$ cat src/rtl/sat_counter8.sv
// 8-bit event counter that sticks at FF; clear beats increment.
module sat_counter8 (
    input  logic       clk_i,
    input  logic       rst_ni,
    input  logic       clr_i,
    input  logic       inc_i,
    output logic [7:0] cnt_o
);

    logic [7:0] cnt_q, cnt_d;

    always_comb begin
        cnt_d = cnt_q;
        if (clr_i) begin
            cnt_d = 8'h00;
        end else if (inc_i && (cnt_q != 8'hFF)) begin
            cnt_d = cnt_q + 8'd1;
        end
    end

    always_ff @(posedge clk_i) begin
        if (!rst_ni) begin
            cnt_q <= 8'h00;
        end else begin
            cnt_q <= cnt_d;
        end
    end

    assign cnt_o = cnt_q;

endmodule

$ cat config.mk
export PLATFORM = ihp-sg13g2
export DESIGN_NAME = sat_counter8
export DESIGN_NICKNAME = d
export VERILOG_FILES = /design/src/rtl/sat_counter8.sv
export SDC_FILE = /design/constraint.sdc
export NUM_CORES = 1
export LEC_CHECK = 0
export ABC_AREA = 0
export CAP_MARGIN = 20
export CORE_AREA = 24 24 87 90
export DETAILED_ROUTE_END_ITERATION = 6
export DIE_AREA = 0 0 111 114
export DONT_BUFFER_PORTS = 1
export GPL_TIMING_DRIVEN = 0
export SYNTH_ARGS = -nofsm -noshare
export SYNTH_HDL_FRONTEND = slang
export SYNTH_SLANG_ARGS = --single-unit
export TNS_END_PERCENT = 10
$ cat constraint.sdc
create_clock -name clk_i -period 1.21 [get_ports clk_i]
set_input_delay 0.242 -clock clk_i [delete_from_list [all_inputs] [get_ports clk_i]]
set_output_delay 0.242 -clock clk_i [all_outputs]
set_load 0.005 [all_outputs]
$ cat ihp-sg13g2_excerpts/config.mk
# From ihp-sg13g2/config.mk (excerpt)
# A value set with ?= is a default, which the design's own settings replace.
export DONT_USE_CELLS += \
sg13g2_lgcp_1 \
sg13g2_sighold \
sg13g2_slgcp_1 \
sg13g2_dfrbp_2
export CORE_MARGIN ?= 17.5
export PLACE_DENSITY ?= 0.65
export MIN_ROUTING_LAYER    ?= Metal2
export MAX_ROUTING_LAYER    ?= Metal5
$ cat ihp-sg13g2_excerpts/tech.lef
# From ihp-sg13g2/lef/sg13g2_tech.lef (excerpt)
LAYER Metal1
  TYPE ROUTING ;
  DIRECTION HORIZONTAL ;
  PITCH 0.42 ;
  WIDTH 0.16 ;
END Metal1
LAYER Metal2
  TYPE ROUTING ;
  DIRECTION VERTICAL ;
  PITCH 0.48 ;
  WIDTH 0.20 ;
END Metal2
LAYER Metal3
  TYPE ROUTING ;
  DIRECTION HORIZONTAL ;
  PITCH 0.42 ;
  WIDTH 0.20 ;
END Metal3
LAYER Metal4
  TYPE ROUTING ;
  DIRECTION VERTICAL ;
  PITCH 0.48 ;
  WIDTH 0.20 ;
END Metal4
LAYER Metal5
  TYPE ROUTING ;
  DIRECTION HORIZONTAL ;
  PITCH 0.42 ;
  WIDTH 0.20 ;
END Metal5
# From ihp-sg13g2/lef/sg13g2_stdcell.lef (excerpt)
SITE CoreSite
  CLASS CORE ;
  SIZE 0.48 BY 3.78 ;
END CoreSite
$ cat ihp-sg13g2_excerpts/setRC.tcl
# From ihp-sg13g2/setRC.tcl (excerpt)
# kohm/um and pF/um, for estimates until the routed wires are extracted.
set_layer_rc -layer Metal2 -resistance 2.53519E-03 -capacitance 1.69121E-04
set_layer_rc -layer Metal3 -resistance 1.54329E-03 -capacitance 1.82832E-04
set_layer_rc -layer Metal4 -resistance 6.31424E-04 -capacitance 1.66454E-04
set_layer_rc -layer Metal5 -resistance 6.84051E-04 -capacitance 8.57431E-05
set_wire_rc -signal -resistance 2.07259E-03 -capacitance 1.73072E-04
set_wire_rc -clock -resistance 2.48603E-03 -capacitance 1.44812E-04
$ cat ihp-sg13g2_excerpts/cells.lib
/* Parts of the Liberty data used for synthesis and timing (excerpt, values as in the source).
   Cells: for some kinds of gate, the type with the most instances after synthesis of the first run.
   Some cells of the worst setup path after layout of the first run are included. Some of that
   path's arcs have their delay table, with only the index points near the path's slews and loads.
   Where several tables fit an arc's edges, the slowest sets its delay; tables that set no delay on
   this path are left out. Other cells, attributes and tables are omitted. */
/* ihp-sg13g2/lib/sg13g2_stdcell_typ_1p20V_25C.lib */
library (sg13g2_stdcell_typ_1p20V_25C) {
  delay_model : table_lookup;
  capacitive_load_unit (1,pf);
  leakage_power_unit : "1pW";
  time_unit : "1ns";
  voltage_unit : "1V";
  nom_temperature : 25;
  nom_voltage : 1.2;
  operating_conditions (sg13g2_stdcell_typ_1p20V_25C) {
    process : 1;
    temperature : 25;
    voltage : 1.2;
  }
  lu_table_template (TIMING_DELAY_7x7ds1) {
    variable_1 : input_net_transition;
    variable_2 : total_output_net_capacitance;
  }
  cell (sg13g2_a21oi_1) {
    area : 9.072;
    cell_leakage_power : 114.477;
    pin (Y) {
      direction : "output";
      function : "!((A1*A2)+B1)";
    }
    pin (A1) {
      direction : "input";
      capacitance : 0.00301392;
    }
    pin (A2) {
      direction : "input";
      capacitance : 0.00304949;
    }
    pin (B1) {
      direction : "input";
      capacitance : 0.00287829;
    }
  }
  cell (sg13g2_and2_1) {
    area : 9.072;
    cell_leakage_power : 137.61;
    pin (X) {
      direction : "output";
      function : "(A*B)";
    }
    pin (A) {
      direction : "input";
      capacitance : 0.00254256;
    }
    pin (B) {
      direction : "input";
      capacitance : 0.00253612;
    }
  }
  cell (sg13g2_buf_8) {
    area : 23.5872;
    pin (X) {
      direction : "output";
      function : "A";
      timing () {
        related_pin : "A";
        timing_sense : positive_unate;
        timing_type : combinational;
        cell_rise (TIMING_DELAY_7x7ds1) {
          index_1 ("0.0186, 0.0966");
          index_2 ("0.001, 0.1872");
          values ( \
            "0.0558704, 0.128711", \
            "0.0936785, 0.167695" \
          );
        }
      }
    }
    pin (A) {
      direction : "input";
      capacitance : 0.00856578;
    }
  }
  cell (sg13g2_dfrbpq_1) {
    area : 48.9888;
    cell_leakage_power : 510.516;
    pin (Q) {
      direction : "output";
      function : "IQ";
      timing () {
        related_pin : "CLK";
        timing_sense : non_unate;
        timing_type : rising_edge;
        cell_rise (TIMING_DELAY_7x7ds1) {
          index_1 ("0.0186, 0.0966, 0.174");
          index_2 ("0.0234, 0.039, 0.0648");
          values ( \
            "0.221556, 0.264872, 0.336742", \
            "0.259702, 0.303134, 0.374646", \
            "0.28525, 0.328671, 0.400172" \
          );
        }
      }
    }
    pin (CLK) {
      direction : "input";
      capacitance : 0.00276968;
    }
    pin (D) {
      direction : "input";
      capacitance : 0.00141962;
    }
    pin (RESET_B) {
      direction : "input";
      capacitance : 0.00508666;
    }
    ff (IQ,IQN) {
      clear : "RESET_B'";
      clocked_on : "CLK";
      next_state : "D";
    }
  }
  cell (sg13g2_mux2_1) {
    area : 18.144;
    pin (X) {
      direction : "output";
      function : "(!S*A0)+(S*A1)";
      timing () {
        related_pin : "S";
        timing_sense : negative_unate;
        timing_type : combinational;
        when : "(A0 * !A1)";
        cell_rise (TIMING_DELAY_7x7ds1) {
          index_1 ("0.0186, 0.0966, 0.174");
          index_2 ("0.001, 0.0234");
          values ( \
            "0.115562, 0.184804", \
            "0.148863, 0.218209", \
            "0.169573, 0.238893" \
          );
        }
      }
    }
    pin (A0) {
      direction : "input";
      capacitance : 0.00278055;
    }
    pin (A1) {
      direction : "input";
      capacitance : 0.00288461;
    }
    pin (S) {
      direction : "input";
      capacitance : 0.00505031;
    }
  }
  cell (sg13g2_nand3_1) {
    area : 9.072;
    pin (Y) {
      direction : "output";
      function : "!(A*B*C)";
      timing () {
        related_pin : "C";
        timing_sense : negative_unate;
        timing_type : combinational;
        cell_fall (TIMING_DELAY_7x7ds1) {
          index_1 ("0.0186, 0.0966");
          index_2 ("0.001, 0.0234");
          values ( \
            "0.0571511, 0.192513", \
            "0.0828929, 0.223763" \
          );
        }
      }
    }
    pin (A) {
      direction : "input";
      capacitance : 0.00287977;
    }
    pin (B) {
      direction : "input";
      capacitance : 0.00300949;
    }
    pin (C) {
      direction : "input";
      capacitance : 0.00297917;
    }
  }
}
# After elaboration in Yosys (flattened, before gate mapping)
# Index checks and enable logic that the tools add are counted.
# Widths: inputs -> output; s select.
[classes]
addsub = 1
n_eq_ne = 1
n_bitwise = 1
n_reduce_logical = 2
[op_table]
columns = ["cell", "n"]
rows = [
  ["$add 8x1->8 const B", 1],
  ["$ne 8x8->1 const B", 1],
  ["$reduce_or 2->1", 1],
  ["$logic_and 1x1->1", 1],
  ["$not 1->1", 1],
]
[totals]
ff_bits = 8
in_bits = 4
out_inout_bits = 8
wordCells = 6

# Depth between registers and ports, before layout
# Gate-level depths: netlist of the first run.
[depth]
word_depth = 2
mapped_depth = 4
mapped_depth_nobuf = 3

# Worst setup path after synthesis of the first run
# OpenSTA, ideal clock, no wires.
[synth_path]
path_kind = "input port to flip-flop"
startpoint = "input inc_i"
endpoint = "register cnt_q[6] (netlist: cnt_o[6])"
arrival_ns = 0.712
setup_slack_ns = 0.381
path_stages = 4
n_path_buf = 1
path_cell_list = "and4_1 > buf_8 > nand3_1 > mux2_1"
[synth_between]
elab_chain_cells = 1
[synth_rtl]
columns = ["element", "line_no", "rtl"]
rows = [
  ["start: declaration", "6", "input logic inc_i,"],
  ["$logic_and 1x1->1", "16", "end else if (inc_i && (cnt_q != 8'hFF)) begin"],
  ["end signal: assignment", "25", "cnt_q <= cnt_d;"],
  ["end: declaration", "10", "logic [7:0] cnt_q, cnt_d;"],
]
# No other way between the ends.
# A chain may end at the register's enable or synchronous reset.

# Final worst setup path of the first run
[layout_path]
startpoint = "register cnt_q[1] (netlist: cnt_o[1])"
endpoint = "register cnt_q[6] (netlist: cnt_o[6])"
[layout_between]
elab_chain_cells = 2
elab_cells_between_ends = 3
classes_between = "1 x add/sub; 1 x eq/ne; 1 x reduce/logical"
[layout_rtl]
columns = ["element"]
rows = [
  ["parallel branches: the longest is 2 deep, another holds $add 8x1->8"],
]
# Several ways; the timed one is not identified.

# The excerpt's cells in the synthesized netlist of the first run
[synth_cells_by_type]
columns = ["cell", "n", "area_um2"]
rows = [
  ["a21oi_1", 10, 90.7],
  ["dfrbpq_1", 8, 391.9],
  ["and2_1", 4, 36.3],
  ["nand3_1", 2, 18.1],
  ["buf_8", 1, 23.6],
  ["mux2_1", 1, 18.1],
  ["types not in the excerpt (11)", 20, 197.8],
  ["total", 46, 776.6],
]

# Worst setup path after layout of the first run, arc by arc
# Extracted parasitics: loads include the wires, and delays are computed at the effective capacitance, not at the whole load.
[layout_launch]
path_kind = "flip-flop to flip-flop"
launch_clock_arrival_ns = 0.1471
[layout_path_arcs]
columns = ["cell", "pins", "edges", "input_wire_delay_ns", "input_transition_ns", "fanout", "load_cap_pF", "cell_delay_ns", "out_arrival_ns"]
rows = [
  ["dfrbpq_1", "CLK to Q", "rise to rise", 0.0000, 0.0459, 7, 0.0324, 0.2597, 0.4068],
  ["and4_1", "B to X", "rise to rise", 0.0004, 0.1368, 1, 0.0104, 0.2044, 0.6116],
  ["buf_8", "A to X", "rise to rise", 0.0001, 0.0660, 6, 0.0283, 0.0896, 0.7013],
  ["nand3_1", "C to Y", "rise to fall", 0.0002, 0.0289, 1, 0.0054, 0.0872, 0.7887],
  ["mux2_1", "S to X", "fall to rise", 0.0000, 0.0845, 1, 0.0016, 0.1457, 0.9344],
]
[layout_capture]
arrival_ns = 0.9344
required_time_ns = 1.2459
setup_slack_ns = 0.3116

==> metrics.csv, run 1 <==
metric;value;unit
core_area;3800;um2
postCtsResizedCells;0;
wl_per_cell;25.9;um
status;finished clean;
num_rows;16;
firstDrtPassIters;3;
hold_depth;2;
cts_tree;built;
htree_levels;1;
syn_area;777;um2
route.vias.total;336;
cap_violations;0;
clk_latency;150;ps
clock_skew;0.640;ps
dieArea;12700;um2
synth_cells;46;
setup_tns;0;ps
power_frac_comb;0.019;
start_util;0.204;
place_congestion;0.500;
hold-worst-slack;221;ps
power.share.clock;0.217;
io_pins;12;
clock_path_buffers;2;
rr_worst_depth;4;
final_hold_viol_count;0;
placed_cell_area;827;um2
rsz0062_at_grt;no;
via_per_inst;6.00;
final_cell_area;855;um2
drc;0;
multi_input_area;334;um2
required;1250;ps
p_per_area;552;nW/um2
grt_pass1_vias;346;
clk_pin_slew;50;ps
largest_register_ffs;8;
grt_max_degree;8;
track_usage;0.0173;
regArea;392;um2
layout-drive-gt1-share;0.0893;
dpl.hpwl;1150;um
p_int;0.000410;W
portBuffers;0;
p_seq_frac;0.764;
rrSetupSlack;310;ps
ant_nets;0;
max_slew_margin;0.926;
clock-sinks;8;
synth_warnings;1;
power_leakage;185;nW
arrival;930;ps
holdCritPathClass;in2reg;
die_y;114;um
cp-start-kind;flip-flop;
crit_fanout;7;
clock.fmax;1110;MHz
dieWidth;111;um
cts_root_buf;buf_2;
fillers;276;
synth_cell_types;17;
worst_pin_slew;186;ps
routed_wl;1450;um
grt_pass1_wl;2250;um
hold_buffers;0;
power.switching;0.0000619;W
report.final.setup_viol;0;
min_period;898;ps
endpoint_kind;flip-flop;
switching_share;0.131;
syn2layout_area_growth;10.0;%
crit_type;reg2reg;
syn_avg_cell_area;16.9;um2
taps;0;
ys_seq_area_frac;0.505;
antenna_found_initial;0;
overflow;0;
cts_made_buffers;3;
final_core_utilization;0.225;
drt_iter0_drc;39;
slew_violations;0;
synth_seq_cells;8;
total_power;0.000472;W
antenna_cells;0;
fin_nets;62;
cts_setup_buffers;0;
drv_fanout;0;
ir_drop;0.00178;V
post-route-period-util;0.743;
==> synth_stat cells <==
cell type | n | area, um2
a21oi_1 | 10 | 90.7
and2_1 | 4 | 36.3
and3_1 | 1 | 12.7
and4_1 | 2 | 29.0
buf_4 | 1 | 14.5
buf_8 | 1 | 23.6
dfrbpq_1 | 8 | 392
inv_1 | 1 | 5.44
mux2_1 | 1 | 18.1
nand2_1 | 2 | 14.5
nand2b_1 | 1 | 9.07
nand3_1 | 2 | 18.1
nand4_1 | 3 | 32.7
nor2b_1 | 1 | 9.07
nor3_1 | 4 | 36.3
o21ai_1 | 3 | 27.2
tiehi | 1 | 7.26
==> cells by family (layout without fill, tap and decap cells) <==
logic type / Yosys count / after routing / share of synthesized area
AND/OR/NAND/NOR: 20 / 20 / 0.255
AO/OA/AOI/OAI: 13 / 13 / 0.152
flip-flops: 8 / 8 / 0.505
buffers and inverters: 3 / 6 / 0.0561
other: 1 / 8 / 0.00935
multiplexers: 1 / 1 / 0.0234
==> worst paths after layout <==
path	start	end
worst max-delay path	cnt_o[1]	cnt_o[6]
worst min-delay path	inc_i	cnt_o[0]
worst max register to register	cnt_o[1]	cnt_o[6]
worst min register to register	cnt_o[4]	cnt_o[4]
==> metrics by stage <==
stage | worst slack, ps | instances
finish | 312 | 56
global route | 239 | 56
CTS | 299 | 56
detailed placement | 324 | 53
global placement | 331 | 53
floorplan | 381 | 53
==> worst max-delay path, stage by stage, from the launching register on <==
cell	delay (ps)
dfrbpq_1	260
and4_1	200
buf_8	90
nand3_1	90
mux2_1	150
==> routing by layer <==
metal / GRT usage / wire length (um)
Metal2: 0.0343 / 664
Metal4: 0 / 5
Metal5: 0 / 0
Metal3: 0.0347 / 782
==> power groups by stage <==
stage / Clock (W) / Sequential (W) / Combinational (W)
floorplan: 0 / 0.000365 / 0.00000738
global placement: 0 / 0.000366 / 0.00000886
detailed placement: 0 / 0.000366 / 0.00000898
CTS: 0.000107 / 0.000360 / 0.00000897
global route: 0.000116 / 0.000360 / 0.0000102
finish: 0.000103 / 0.000361 / 0.00000899
==> area by class of cell <==
type	instances	area share
sequential	8	0.459
multi-input combinational	34	0.391
tie	8	0.0679
buffer	2	0.0446
clock buffer	3	0.0318
inverter	1	0.00637
==> cell usage in the layout, fill, tap and decap left out, types with 2 or more instances in the layout <==
cell / netlist / layout
a21oi_1: 10 / 10
dfrbpq_1: 8 / 8
tiehi: 1 / 8
and2_1: 4 / 4
nor3_1: 4 / 4
nand4_1: 3 / 3
o21ai_1: 3 / 3
buf_2: 0 / 3
nand3_1: 2 / 2
and4_1: 2 / 2
nand2_1: 2 / 2
Power figures use the tool's default switching activity.
==> run 2: changes to the inputs <==
Clock period 1.21 ns to 0.8 ns, I/O delays scaled along.
==> metrics.csv, run 2 (synthesized netlist as in run 1, its figures left out) <==
metric;value;unit
status;finished with violations;
violations;setup timing;
largest_register_ffs;8;
portBuffers;0;
metal4_usage;0;
clk_pin_slew;50;ps
core_area;3800;um2
dieArea;12700;um2
num_rows;16;
cp-start-kind;flip-flop;
firstDrtPassIters;3;
setup_tns;-96.8;ps
cp_slowest_stage_delay;230;ps
dieWidth;111;um
min_period;866;ps
wl_per_cell;26.4;um
track_usage;0.0187;
report.final.setup_viol;3;
crit_type;reg2reg;
use_metal3;0.0341;
routed_wl;1500;um
grt_busiest_layer;Metal2;
fin_nets;62;
clk_latency;150;ps
crit_fanout;7;
grt_use_metal2;0.0413;
drv_fanout;0;
taps;0;
hold_buffers;0;
slew_violations;0;
critical_path.top_delay_family;simple AND/OR/NAND/NOR gates;
cts_made_buffers;3;
arrival;910;ps
clock_path_buffers;2;
rsz0062_at_grt;yes;
final_common_cell;a21oi_1;
total_power;0.000730;W
p_per_area;839;nW/um2
max_slew_margin;0.927;
htree_levels;1;
cp_slowest_cell;dfrbpq_2;
die_y;114;um
endpoint_kind;flip-flop;
clock.fmax;1160;MHz
via_per_inst;5.95;
clock_skew;8.63;ps
power_leakage;184;nW
overflow;0;
worst_slack;-65.8;ps
clock-sinks;8;
antenna_found_initial;0;
post-route-period-util;1.08;
syn2layout_area_growth;12.1;%
start_util;0.204;
final_hold_viol_count;0;
cts_root_buf;buf_2;
drt_iter0_drc;50;
ir_drop;0.00397;V
grt_pass1_wl;2390;um
drc;0;
antenna_cells;0;
fillers;280;
grt_pass1_vias;349;
place_congestion;0.497;
worst_pin_slew;182;ps
cts_setup_buffers;0;
path_cells;and4_1, buf_8, nand3_1, mux2_1;
grt_max_degree;8;
ant_nets;0;
required;840;ps
route.vias.total;339;
layout_common_cells;a21oi_1, tiehi, dfrbpq_2, and2_1, nor3_1;
cts_tree;built;
hold-worst-slack;150;ps
io_pins;12;
cap_violations;0;
holdCritPathClass;in2reg;
cp_num_buf_inv;1;
layout-drive-gt1-share;0.193;
run 2: cell types whose count changed in the layout (fill, tap and decap cells not counted), sizes merged:
cell and delta:
buf +1
run 2: layout make-up:
cell class | instances | area, um2 | area share
plain buffers | 2 | 38.1 | 0.0438
clock buffers | 4 | 34.5 | 0.0396
multi-input cells | 34 | 334 | 0.383
flip-flops and latches | 8 | 401 | 0.460
inverters | 1 | 5.44 | 0.00625
tie cells | 8 | 58.1 | 0.0667
run 2: worst paths after layout:
path              endpoint  slack, ps  startpoint  cells after the start
hold / removal    cnt_o[0]        150       inc_i                      2
hold reg to reg   cnt_o[5]        330    cnt_o[5]                      2
setup reg to reg  cnt_o[6]        -70    cnt_o[1]                      4
setup / recovery  cnt_o[6]        -70    cnt_o[1]                      4
run 2: routing by layer:
| metal | wire, um | part of all wire | up-vias |
|---|---|---|---|
| Metal1 | - | - | 187 |
| Metal5 | 0 | 0 | - |
| Metal2 | 699 | 0.47 | 152 |
| Metal3 | 803 | 0.53 | 0 |
| Metal4 | 0 | 0 | 0 |
run 2: report_power, final:
part           internal, W  switching, W   total, W
Sequential        0.000544    0.00000308   0.000548
Combinational   0.00000367     0.0000104  0.0000141
Clock            0.0000879     0.0000807   0.000169
Total             0.000636     0.0000942   0.000730
run 2: metrics by stage:
step / setup slack, ps / instances / cell area [um2] / utilization
2_1_floorplan: -0.974 / 53 / 831 / -
3_3_place_gp: -61.4 / 53 / 831 / 0.219
3_5_place_dp: -70.8 / 53 / 831 / 0.219
4_1_cts: -68.6 / 57 / 867 / 0.228
5_1_grt: -110 / 57 / 871 / 0.229
6_report: -65.8 / 57 / 871 / 0.229
run 2: timing repair:
action | CTS | global route
pin swaps | 2 | 1
gates resized for setup | 1 | 3
endpoints found under the setup margin | 7 | 8
==> run 3: changes to the inputs <==
Clock period 0.8 ns to 0.9 ns, I/O delays scaled along.
==> metrics.csv, run 3 (synthesized netlist as in run 1, its figures left out) <==
metric;value;unit
clock_skew;1.16;ps
clock-sinks;8;
regArea;397;um2
route.vias.total;332;
taps;0;
grt_max_degree;8;
rr_worst_depth;4;
final_cell_area;860;um2
p_int;0.000553;W
num_rows;16;
wl_metal2;672;um
p_seq_frac;0.764;
wl_metal4;3;um
die_y;114;um
fillers;275;
crit_type;reg2reg;
cts_tree;built;
ant_nets;0;
holdCritPathClass;in2reg;
start_util;0.204;
rsz0062_at_grt;yes;
post-route-period-util;0.943;
drv_fanout;0;
slew_violations;0;
cts_made_buffers;3;
largest_register_ffs;8;
place_ws;14.3;ps
dr_wl_metal3;778;um
antenna_found_initial;0;
dieWidth;111;um
dieArea;12700;um2
final_hold_viol_count;0;
overflow;0;
placed_cell_area;827;um2
cts_root_buf;buf_2;
worst_pin_slew;195;ps
ir_drop;0.00249;V
total_power;0.000637;W
grt_pass1_vias;346;
htree_levels;1;
clk_latency;150;ps
power_frac_comb;0.019;
layout_common_cells;a21oi_1, tiehi, dfrbpq_1, and2_1, nor3_1;
status;finished clean;
fin_nets;62;
p_per_area;740;nW/um2
wl_per_cell;25.9;um
grt_pass1_wl;2250;um
routed_wl;1450;um
final_common_cell;a21oi_1;
crit_fanout;6;
worst_slack;51.2;ps
min_period;849;ps
multi_input_area;334;um2
arrival;890;ps
clock.fmax;1180;MHz
required;940;ps
core_area;3800;um2
setup_tns;0;ps
firstDrtPassIters;4;
power_leakage;185;nW
cap_violations;0;
dpl.hpwl;1150;um
place_congestion;0.500;
drc;0;
drt_iter0_drc;41;
cp-start-kind;flip-flop;
power.share.clock;0.217;
syn2layout_area_growth;10.7;%
top_layer;Metal4;
max_slew_margin;0.922;
endpoint_kind;flip-flop;
hold_depth;2;
layout-drive-gt1-share;0.143;
antenna_cells;0;
portBuffers;0;
track_usage;0.0173;
clk_pin_slew;50;ps
io_pins;12;
report.final.setup_viol;0;
via_per_inst;5.93;
switching_share;0.132;
clock_path_buffers;2;
power.switching;0.0000839;W
==> run 3: worst paths after layout <==
kind            start  slack (ps)       end
max          cnt_o[2]          50  cnt_o[6]
min             inc_i         160  cnt_o[0]
max reg2reg  cnt_o[2]          50  cnt_o[6]
min reg2reg  cnt_o[2]         340  cnt_o[2]
==> run 3: power groups by stage <==
stage / Combinational [W] / Clock (W) / Sequential (W)
final: 0.0000122 / 0.000138 / 0.000486
after global routing: 0.0000137 / 0.000156 / 0.000486
after detailed placement: 0.0000121 / 0 / 0.000492
after CTS: 0.0000121 / 0.000144 / 0.000485
after global placement: 0.0000119 / 0 / 0.000492
after floorplan: 0.00000991 / 0 / 0.000491
==> run 3: metrics by stage <==
step | util | cells | hold WS, ps
after floorplan | - | 53 | 302
after CTS | 0.226 | 56 | 158
after detailed placement | 0.218 | 53 | 322
final | 0.226 | 56 | 158
after global routing | 0.226 | 56 | 154
after global placement | 0.218 | 53 | 316
==> run 3: cell type report <==
type / count / area share
Multi-Input combinational cell: 34 / 0.388
Inverter: 1 / 0.00633
Tie cell: 8 / 0.0675
Clock buffer: 3 / 0.0316
Sequential cell: 8 / 0.462
Buffer: 2 / 0.0443
==> run 3: per-layer routing <==
| layer | global-route usage | up-vias |
|---|---|---|
| Metal5 | 0 | - |
| Metal4 | 0 | 0 |
| Metal3 | 0.0347 | 2 |
| Metal2 | 0.0343 | 145 |
| Metal1 | - | 185 |
==> run 3: critical path, stage by stage (launching register included) <==
cell	delay, ps
dfrbpq_2	220
and4_1	190
buf_8	90
nand3_1	90
mux2_1	150
==> run 3: timing repair <==
| item | in CTS | in global routing |
|---|---|---|
| setup buffers | 0 | 0 |
| hold buffers | 0 | 0 |
| gates resized for setup | 2 | 1 |
| pin swaps | 0 | 2 |
| endpoints found under the setup margin | 2 | 2 |
